===== src/rtl/mem_arbiter.sv =====
// Two-port (CPU / DMA loader) arbiter in front of a single fixed-latency memory.
// Define MEM_ARB_RR_EN for round-robin on simultaneous requests; otherwise the CPU has fixed priority.
module mem_arbiter #(
    parameter int unsigned MEM_LAT = 2
) (
    input  logic        clk,
    input  logic        rst,
    input  logic        cpu_req,
    input  logic        cpu_we,
    input  logic [31:0] cpu_addr,
    input  logic [31:0] cpu_wdata,
    output logic [31:0] cpu_rdata,
    output logic        cpu_ack,
    input  logic        dma_req,
    input  logic        dma_we,
    input  logic [31:0] dma_addr,
    input  logic [31:0] dma_wdata,
    output logic [31:0] dma_rdata,
    output logic        dma_ack,
    output logic        mem_en,
    output logic        mem_we,
    output logic [31:0] mem_addr,
    output logic [31:0] mem_wdata,
    input  logic [31:0] mem_rdata,
    output logic        busy,
    output logic        owner
);

    typedef enum logic [1:0] {
        IDLE   = 2'd0,
        ACCESS = 2'd1,
        DONE   = 2'd2
    } state_t;

    localparam logic [3:0] LAT_INIT = 4'(MEM_LAT);

    state_t      state, state_nxt;
    logic [3:0]  cnt, cnt_nxt;
    logic        en_nxt, we_nxt, owner_nxt;
    logic        cpu_ack_nxt, dma_ack_nxt;
    logic [31:0] addr_nxt, wdata_nxt, cpu_rdata_nxt, dma_rdata_nxt;
    logic        grant_dma;

`ifdef MEM_ARB_RR_EN
    logic last_dma, last_dma_nxt;

    // On a tie the port that was not granted last wins; reset leaves last = DMA so the CPU goes first.
    assign grant_dma = dma_req && (!cpu_req || !last_dma);

    always_ff @(posedge clk or posedge rst) begin
        if (rst) last_dma <= 1'b1;
        else     last_dma <= last_dma_nxt;
    end
`else
    assign grant_dma = dma_req && !cpu_req;
`endif

    assign busy = (state == ACCESS) || (state == DONE);

    always_comb begin
        // NOTE: every output of this block gets a default first, so no path can infer a latch.
        state_nxt     = state;
        cnt_nxt       = cnt;
        en_nxt        = mem_en;
        we_nxt        = mem_we;
        addr_nxt      = mem_addr;
        wdata_nxt     = mem_wdata;
        owner_nxt     = owner;
        cpu_rdata_nxt = cpu_rdata;
        dma_rdata_nxt = dma_rdata;
        cpu_ack_nxt   = 1'b0;
        dma_ack_nxt   = 1'b0;
`ifdef MEM_ARB_RR_EN
        last_dma_nxt  = last_dma;
`endif
        case (state)
            IDLE: begin
                if (cpu_req || dma_req) begin
                    owner_nxt = grant_dma;
                    addr_nxt  = grant_dma ? dma_addr  : cpu_addr;
                    wdata_nxt = grant_dma ? dma_wdata : cpu_wdata;
                    we_nxt    = grant_dma ? dma_we    : cpu_we;
                    en_nxt    = 1'b1;
                    cnt_nxt   = LAT_INIT;
                    state_nxt = ACCESS;
`ifdef MEM_ARB_RR_EN
                    last_dma_nxt = grant_dma;
`endif
                end
            end
            ACCESS: begin
                cnt_nxt = cnt - 4'd1;
                // Final access cycle: memory data is valid now, so capture it for the owner.
                if (cnt == 4'd1) begin
                    if (!mem_we) begin
                        if (owner) dma_rdata_nxt = mem_rdata;
                        else       cpu_rdata_nxt = mem_rdata;
                    end
                    en_nxt      = 1'b0;
                    we_nxt      = 1'b0;
                    cpu_ack_nxt = !owner;
                    dma_ack_nxt = owner;
                    state_nxt   = DONE;
                end
            end
            DONE: begin
                state_nxt = IDLE;
            end
            default: begin
                en_nxt    = 1'b0;
                we_nxt    = 1'b0;
                state_nxt = IDLE;
            end
        endcase
    end

    // NOTE: sequential state uses non-blocking assignments only, so every register samples pre-edge values.
    always_ff @(posedge clk or posedge rst) begin
        if (rst) begin
            state     <= IDLE;
            cnt       <= 4'd0;
            mem_en    <= 1'b0;
            mem_we    <= 1'b0;
            mem_addr  <= 32'd0;
            mem_wdata <= 32'd0;
            owner     <= 1'b0;
            cpu_rdata <= 32'd0;
            dma_rdata <= 32'd0;
            cpu_ack   <= 1'b0;
            dma_ack   <= 1'b0;
        end else begin
            state     <= state_nxt;
            cnt       <= cnt_nxt;
            mem_en    <= en_nxt;
            mem_we    <= we_nxt;
            mem_addr  <= addr_nxt;
            mem_wdata <= wdata_nxt;
            owner     <= owner_nxt;
            cpu_rdata <= cpu_rdata_nxt;
            dma_rdata <= dma_rdata_nxt;
            cpu_ack   <= cpu_ack_nxt;
            dma_ack   <= dma_ack_nxt;
        end
    end

endmodule


===== config.mk =====
export PLATFORM = asap7
export DESIGN_NAME = mem_arbiter
export DESIGN_NICKNAME = d
export VERILOG_FILES = /design/src/rtl/mem_arbiter.sv
export SDC_FILE = /design/constraint.sdc
export NUM_CORES = 1
export LEC_CHECK = 0
export BUFFER_PORTS_ARGS = -buffer_cell BUFx2_ASAP7_75t_R
export CORE_ASPECT_RATIO = 1.25
export CORE_MARGIN = 1
export CORE_UTILIZATION = 45
export CORNER = TC
export DETAILED_ROUTE_END_ITERATION = 7
export HOLD_SLACK_MARGIN = 15.0
export PLACE_DENSITY_LB_ADDON = 0.1
export SLEW_MARGIN = 10
export SYNTH_ARGS = -nofsm -noshare
export SYNTH_HDL_FRONTEND = slang
export SYNTH_SLANG_ARGS = --single-unit

===== constraint.sdc =====
# times in ps, capacitances in fF
create_clock -name clk -period 410 [get_ports clk]
set_clock_uncertainty 5 [all_clocks]
set_input_delay 61.5 -clock clk [delete_from_list [all_inputs] [get_ports clk]]
set_output_delay 61.5 -clock clk [all_outputs]
set_load 2 [all_outputs]

======== After elaboration in Yosys (flattened, before gate mapping) ========
Index checks and enable logic that the tools add are counted.
W data, S select, Z words.
storage, ports and cells
  bits in registers ....................... 139
  output and inout port bits .............. 134
  logic and storage cells ................. 50
operators by class
  $add $sub $neg .......................... 1
  eq/ne operators ......................... 5
  mux-type cells .......................... 17
  bitwise logic cells ..................... 3
  reduce and logical (&&, ||, !) cells .... 13
operators with widths
  kind                   number
  $mux W32               2
  $mux W1                8
  $pmux W4 S2            1
  $reduce_and A4 Y1      2
  $pmux W1 S3            2
  $reduce_and A2 Y1      3
  $eq A4 B1 Y1 const B   1
  $mux W2                2
  $mux W4                1
  $pmux W2 S2            1
  $sub A4 B1 Y4 const B  1
  $not A1 Y1             3
  $reduce_and A3 Y1      1
  $eq A2 B1 Y1 const B   1
  $eq A2 B2 Y1 const B   1
  $logic_not A1 Y1       2
  $logic_not A2 Y1       1
  $logic_or A1 B1 Y1     2
  $ne A2 B1 Y1 const B   1
  $ne A2 B2 Y1 const B   1
  $reduce_bool A2 Y1     1
  $logic_and A1 B1 Y1    1

======== Longest topological paths before layout ========
Gate-level depths: netlist of the first run.
  depth after elaboration ................. 5
  depth in mapped cells ................... 8
  mapped depth without buffers ............ 5

======== Worst setup path after synthesis of the first run ========
OpenSTA, ideal clock, no wires.
  kind .................................... register -> register
  start ................................... reg cnt[3]
  end ..................................... reg cpu_rdata[10]
  library setup time ...................... 18.8 ps
  arrival time ............................ 241.2 ps
  required time ........................... 386.2 ps
  path slack .............................. 145.1 ps
  cell stages (with the launch flop) ...... 8
  clock period less this slack ............ 264.9 ps
  path through ............................ DFFASRHQNx1 NAND2x1 OR5x1 BUFx3 INVx2 BUFx2 AO21x1 OA21x2
between the ends
  longest elaborated chain between the ends .. 2
RTL lines
  what                         line  RTL
  from (decl)                  38    logic [3:0] cnt, cnt_nxt;
  from (signal assigned)       133   cnt <= cnt_nxt;
  $eq A4 B1 Y1                 94    if (cnt == 4'd1) begin
  $reduce_and A4 Y1 (no line)  -
  to (signal assigned)         139   cpu_rdata <= cpu_rdata_nxt;
  to (decl)                    12    output logic [31:0] cpu_rdata,
No other way between the ends.
A chain may end at the register's enable or synchronous reset.

======== Worst setup path after layout of the first run ========
  start ................................... reg state[1]
  end ..................................... reg cpu_rdata[21]
between the ends
  longest elaborated chain between the ends .. 2
RTL lines
  what                         line  RTL
  from (decl)                  37    state_t state, state_nxt;
  from (signal assigned)       132   state <= state_nxt;
  $eq A2 B1 Y1                 76    case (state)
  $reduce_and A4 Y1 (no line)  -
No other way between the ends.

==> summary.txt, run 1 <==
Synth
  – Mapped Cells: 764
  – Compound-gate portion of the synthesized area: 27.76%
  – Post-synthesis xor/xnor area fraction: 0.1559%
  – Simple-gate share of the synthesized area: 10.19%
  – Dominant cell type by area after synthesis: DFFASRHQNx1
  – Sequential fraction of the synthesis area: 51.22%
  – Synth area leaders: DFFASRHQNx1 (51%), AO21x1 (14%), OA21x2 (13%)
  – Ys async rst share: 100.0%
  – Post-synthesis register bit count: 139
  – Avg Cell Area, Syn: 0.1347 µm²
  – Main combinational cell family by area after synthesis: compound AO/OA/AOI/OAI gates
  – Synth warnings: 1
  – Commonest register cell after synthesis: DFFASRHQNx1
  – Adder-cell area share of the yosys netlist: 0%
  – Synth top cells by count: AO21x1 (168), INVx1 (140), DFFASRHQNx1 (139)
  – Top-area cell type share of the netlist area: 51.22%
  – Cell Area, Synth: 102.9 µm²
  – Most common cell in the netlist: AO21x1
  – Post-synthesis cell type count: 24

Detailed routing
  – Antenna-violating nets left: 0
  – Drt wl/cell: 1.868 µm
  – Drc violations: 0
  – Initial DRC Count: 229
  – M3 WL: 1.309 mm
  – Routed wire length: 2.695 mm
  – M2 WL: 923 µm
  – DRT Pass-1 Iters: 4
  – Via Count: 9,155
  – Routed length on M4: 304 µm
  – Vias per Instance: 6.344

Clock tree
  – Clk slew on worst S/H paths: 14 ps
  – Post-CTS Setup Repair Bufs: 0
  – Clock root buffer: BUFx4
  – CTS Buf Count: 17
  – Worst skew pair latency: 83 ps
  – CTS tree: built
  – H-Tree Depth: 4
  – Clk sinks: 139
  – Deepest clock path buffer count: 2
  – CTS resizes: 0

Floorplan
  – Chip width: 15.52 µm
  – Die H: 18.90 µm
  – Rows: 62
  – I/O pin total: 300
  – Initial Util: 45.71%
  – Die area: 293.4 µm²
  – Core footprint: 225.1 µm²

STA
  – Tcrit/Tclk final: 83.61%
  – Fmax: 2.917 GHz
  – Final setup fails: 0
  – Fin. max-slew vios: 0
  – Relative slew slack: 36.24%
  – Final Critical Period: 342.8 ps
  – Hold_ws: 21.17 ps
  – Final worst setup slack: 67.20 ps
  – RSZ-0062 raised after global routing: no
  – Setup TNS: 0 ps
  – Worst-Margin Slew: 204.0 ps
  – Final Hold Vio Count: 0

Final layout
  – Non-filler instance count after layout: 1,443
  – Area of the multi-input gates: 39.21 µm²
  – Reg area: 52.69 µm²
  – Share of cells above drive strength 1: 47.16%
  – Fillcell total: 1,262
  – Area delta synth->final: 42.01%
  – Final nets: 1,473
  – Ant diodes: 0

Pwr
  – Combinational power share: 49.8%
  – Power Total: 2368 µW
  – Power Internal: 1568 µW
  – Sw frac: 33.79%
  – Switching Power: 800.3 µW
  – Reg power frac: 33.0%
  – Peak VDD IR: 5.159 mV
  – Clock Power Share: 17.1%
  – Leak pwr: 0.1019 µW
  – Power Dens Cells: 16,210 nW/µm²

Hold path
  – Hold Crit Class: in2reg
  – Hold path startpoint: cpu_we

Setup path
  – Reg2reg start: state[1]$_DFFE_PP0P_
  – Critical Path RT: 480 ps
  – Critical Path Sink Type: flip-flop
  – WP data arrival: 413 ps
  – Critical path class: reg2reg
  – CP Launch Point: state[1]$_DFFE_PP0P_
  – Crit Path Max Fanout: 32
  – Crit path launch type: flip-flop

Status
  – Status: completed

Placed design
  – IO Port Bufs: 299
  – DP Cell Count: 1,280
  – Post-Place Setup Slack: 72.32 ps
  – Gpl congestion: 0.5666
  – Final HPWL DP: 1.843 mm

GRT
  – Vias in the first global route: 8,504
  – Pin count of the biggest net entering global routing: 68
  – Grt ovf: 0
  – Global-route wire length before repair: 4.219 mm
  – GRT Total Usage: 11.04%

Run
  – Max-cap violations: 0
[power groups by stage]
stage          Sequential (µW)  Combinational, µW  Clock (µW)
6_report                   783               1180         405
5_1_grt                    792               1240         422
4_1_cts                    784               1190         410
3_5_place_dp               792               1160           0
3_3_place_gp               790               1150           0
2_1_floorplan              784                852           0
[layout by cell type, fill, tap and decap left out]
| cell | n |
|---|---|
| BUFx6f | 2 |
| OA21x2 | 131 |
| INVx5 | 1 |
| OR5x1 | 1 |
| AND2x2 | 6 |
| INVx2 | 3 |
| OR2x2 | 1 |
| TIEHIx1 | 139 |
| AO21x1 | 168 |
| BUFx4 | 1 |
| OA22x2 | 1 |
| BUFx10 | 20 |
| BUFx2 | 434 |
| DFFASRHQNx1 | 139 |
| BUFx8 | 4 |
| NAND2x1 | 4 |
| NOR2x1 | 3 |
| BUFx3 | 13 |
| XOR2x2 | 1 |
| AND5x1 | 1 |
| AOI21x1 | 2 |
| OR3x1 | 34 |
| OR3x2 | 1 |
| NOR3x1 | 1 |
| AND3x1 | 65 |
| INVx4 | 1 |
| INVx1 | 138 |
| INVx3 | 2 |
| AO32x1 | 1 |
| AND4x1 | 1 |
[sequential cells by signal (all words and copies together), names as in the netlist, 2 cells and up]
| signal | count |
|---|---|
| cpu_rdata | 32 |
| dma_rdata | 32 |
| mem_addr | 32 |
| mem_wdata | 32 |
| cnt | 4 |
| state | 2 |
[worst max-delay path, cell delays in order (launching register included)]
cell and delay [ps]:
DFFASRHQNx1 90, INVx2 15, OR5x1 50, BUFx3 38, OR3x2 84, OA21x2 44
[path summary, 6_finish.rpt]
check                                                 end  slack (ps)  cells past startpoint
worst min-delay path                   mem_we$_DFFE_PP0P_          21                      3
max in group asynchronous         mem_addr[9]$_DFFE_PP0P_         242                      5
worst min register to register   dma_rdata[0]$_DFFE_PP0P_          67                      2
worst max-delay path            cpu_rdata[21]$_DFFE_PP0P_          67                      5
worst max register to register  cpu_rdata[21]$_DFFE_PP0P_          67                      5
min in group asynchronous       dma_rdata[30]$_DFFE_PP0P_          23                      4
[metal layers]
metal	up-vias	part of all wire, %	GRT usage (%)
M7	-	0	0
M6	0	0	0
M5	0	5.8	4.376
M4	176	11	4.820
M3	668	49	22.00
M2	4850	34	23.21
M1	3461	-	-
[repair_timing]
item                                    in CTS  in global routing
hold buffers                               125                  7
endpoints found under the setup margin       0                  0
endpoints found under the hold margin      182                  7
[final cells by class]
| class | count | share of cell area, % |
|---|---|---|
| sequential | 139 | 36.07 |
| tie | 139 | 4.162 |
| clock buffer | 28 | 3.493 |
| inverter | 142 | 4.311 |
| tap | 124 | 2.475 |
| timing repair buffer | 446 | 22.48 |
| multi-input combinational | 422 | 26.84 |
| clock inverter | 3 | 0.1697 |
[kinds of logic after synthesis]
family	after synthesis
AO/OA/AOI/OAI	303
XOR/XNOR	1
flip-flops	139
other	1
AND/OR/NAND/NOR	118
buffers and inverters	202
[per-stage QoR]
stage / utilization, % / instance area, µm²
2_1_floorplan: - / 108.9
3_3_place_gp: 58.25 / 131.1
6_report: 64.90 / 146.1
4_1_cts: 64.68 / 145.6
5_1_grt: 64.90 / 146.1
3_5_place_dp: 58.25 / 131.1
(Power assumes the default switching activity.)
==> inputs of run 2 (changes only) <==
==> constraint.sdc (replaced) <==
# times in ps, capacitances in fF
create_clock -name clk -period 320 [get_ports clk]
set_clock_uncertainty 5 [all_clocks]
set_input_delay 48 -clock clk [delete_from_list [all_inputs] [get_ports clk]]
set_output_delay 48 -clock clk [all_outputs]
set_load 2 [all_outputs]
==> run 2 against run 1 <==
Cell area up 5.0%. Global-route usage up 0.18 points. Worst setup slack got worse by 49 ps. Maximum frequency grew 14%. Cell count up 6.6%. Hold slack got worse by 2.2 ps. Non-clock buffer count up 99. Total power increased by 30%.
==> summary.txt, run 2 (synthesis gave the netlist of run 1 again) <==
STA
  – Relative slew slack: 47.99% (+12 points)
  – Final Hold Vio Count: 0 (unchanged)
  – Final worst setup slack: 18.12 ps (-49.09 ps)
  – Worst-Margin Slew: 166.4 ps (-37.58 ps)
  – RSZ-0062 raised after global routing: no
  – Hold_ws: 19.02 ps (-2.157 ps)
  – Setup TNS: 0 ps (unchanged)
  – Tcrit/Tclk final: 94.34% (+11 points)
  – Final Critical Period: 301.9 ps (-40.91 ps)
  – Final setup fails: 0 (unchanged)
  – Fmax: 3.313 GHz (+14%)
  – Fin. max-slew vios: 0 (unchanged)

Final layout
  – Util after Layout: 68.18% (+3.3 points)
  – Final nets: 1,572 (+6.7%)
  – Commonest non-fill, non-tap cell in the layout: BUFx2
  – Share of cells above drive strength 1: 50.71% (+3.6 points)
  – Area delta synth->final: 49.16%
  – Most frequent cells in the layout: BUFx2 (528), AO21x1 (168), DFFASRHQNx1 (139), TIEHIx1 (139), INVx1 (138)
  – Ant diodes: 0 (unchanged)

Placed design
  – Post-Place Setup Slack: 27.57 ps (-44.75 ps)
  – Gpl congestion: 0.5647 (-0.34%)
  – IO Port Bufs: 299 (unchanged)
  – Final HPWL DP: 1.860 mm (+0.96%)

Setup path
  – Crit Path Max Fanout: 32 (unchanged)
  – Critical path class: reg2reg
  – Critical Path Sink Type: flip-flop
  – Crit path launch type: flip-flop
  – WP data arrival: 373 ps (-40 ps)
  – Critical Path RT: 391 ps (-89 ps)

Pwr
  – Peak VDD IR: 6.853 mV (+33%)
  – Leak pwr: 0.1096 µW (+7.5%)
  – Power Dens Cells: 20,050 nW/µm² (+24%)
  – Power Total: 3077 µW (+30%)

GRT
  – GRT Total Usage: 11.22% (+0.18 points)
  – Pin count of the biggest net entering global routing: 68 (unchanged)
  – Grt ovf: 0 (unchanged)
  – Vias in the first global route: 9,145 (+7.5%)
  – Global-route wire length before repair: 4.344 mm (+3.0%)

Run
  – Max-cap violations: 0 (unchanged)

Floorplan
  – I/O pin total: 300 (unchanged)
  – Die H: 18.90 µm (unchanged)
  – Initial Util: 45.71% (unchanged)
  – Chip width: 15.52 µm (unchanged)
  – Core footprint: 225.1 µm² (unchanged)
  – Rows: 62 (unchanged)
  – Die area: 293.4 µm² (unchanged)

Detailed routing
  – Routed wire length: 2.740 mm (+1.7%)
  – Antenna-violating nets left: 0 (unchanged)
  – Routed length on M4: 310 µm (+2.0%)
  – Drc violations: 0 (unchanged)
  – Initial DRC Count: 272 (+19%)
  – Via Count: 9,521 (+4.0%)
  – M2 WL: 916 µm (-0.76%)
  – Drt wl/cell: 1.782 µm (-4.6%)
  – M3 WL: 1.346 mm (+2.8%)
  – DRT Pass-1 Iters: 4 (unchanged)
  – Vias per Instance: 6.191 (-2.4%)

Clock tree
  – CTS Buf Count: 17 (unchanged)
  – CTS tree: built
  – Clk sinks: 139 (unchanged)
  – Worst skew pair latency: 83 ps (about the same)
  – Clk slew on worst S/H paths: 14 ps (about the same)
  – Deepest clock path buffer count: 2 (unchanged)
  – Post-CTS Setup Repair Bufs: 0 (unchanged)
  – H-Tree Depth: 4 (unchanged)
  – Clock root buffer: BUFx4

Hold path
  – Hold Crit Class: in2reg

Status
  – Status: completed
-- run 2: critical path: stages (launching register included) --
cell and delay [ps]:
DFFASRHQNx1 66, INVx1 22, OR5x1 62, OR3x4 81
OA21x2 38, BUFx2 19
-- run 2: area by class of cell --
cell class / instances / area [µm²]
fill: 1233 / 71.63
clock buffer: 27 / 5.001
inverter: 142 / 6.299
tap: 124 / 3.616
tie: 139 / 6.080
timing repair buffer: 545 / 40.53
multi-input combinational: 422 / 39.23
sequential: 139 / 52.69
-- run 2: timing repair --
action / in CTS / in global routing
resized for setup: 0 / 1
hold endpoints to repair: 177 / 28
hold buffers: 202 / 25
setup endpoints to repair: 0 / 10
-- run 2: report_power, final --
| part | switching [µW] | internal [µW] |
|---|---|---|
| clock network | 184 | 315 |
| logic | 767 | 815 |
| registers | 80.1 | 916 |
-- run 2: stage by stage --
step           cells  cell area [µm²]
5_1_grt         1538            153.5
4_1_cts         1513            151.6
2_1_floorplan    902            108.9
3_5_place_dp    1284            131.9
6_report        1538            153.5
3_3_place_gp    1284            131.9
-- run 2: worst paths after layout --
check | from | endpoint | slack (ps) | depth (start not counted)
min | mem_rdata[7] | dma_rdata[7]$_DFFE_PP0P_ | 19 | 4
min reg2reg | owner$_DFFE_PP0P_ | cpu_ack$_DFF_PP0_ | 62 | 1
max in group asynchronous | rst | mem_addr[14]$_DFFE_PP0P_ | 174 | 6
max reg2reg | cnt[1]$_DFFE_PP0P_ | cpu_rdata[28]$_DFFE_PP0P_ | 18 | 5
max | cnt[1]$_DFFE_PP0P_ | cpu_rdata[28]$_DFFE_PP0P_ | 18 | 5
min in group asynchronous | rst | dma_ack$_DFF_PP0_ | 33 | 5
-- run 2: routing by layer --
layer	up-vias	GRT usage [%]	share of wire (%)
M1	3655	-	-
M6	0	0	0
M2	4984	23.45	33
M3	699	22.52	49
M7	-	0	0
M4	183	4.820	11
M5	0	4.527	6.1
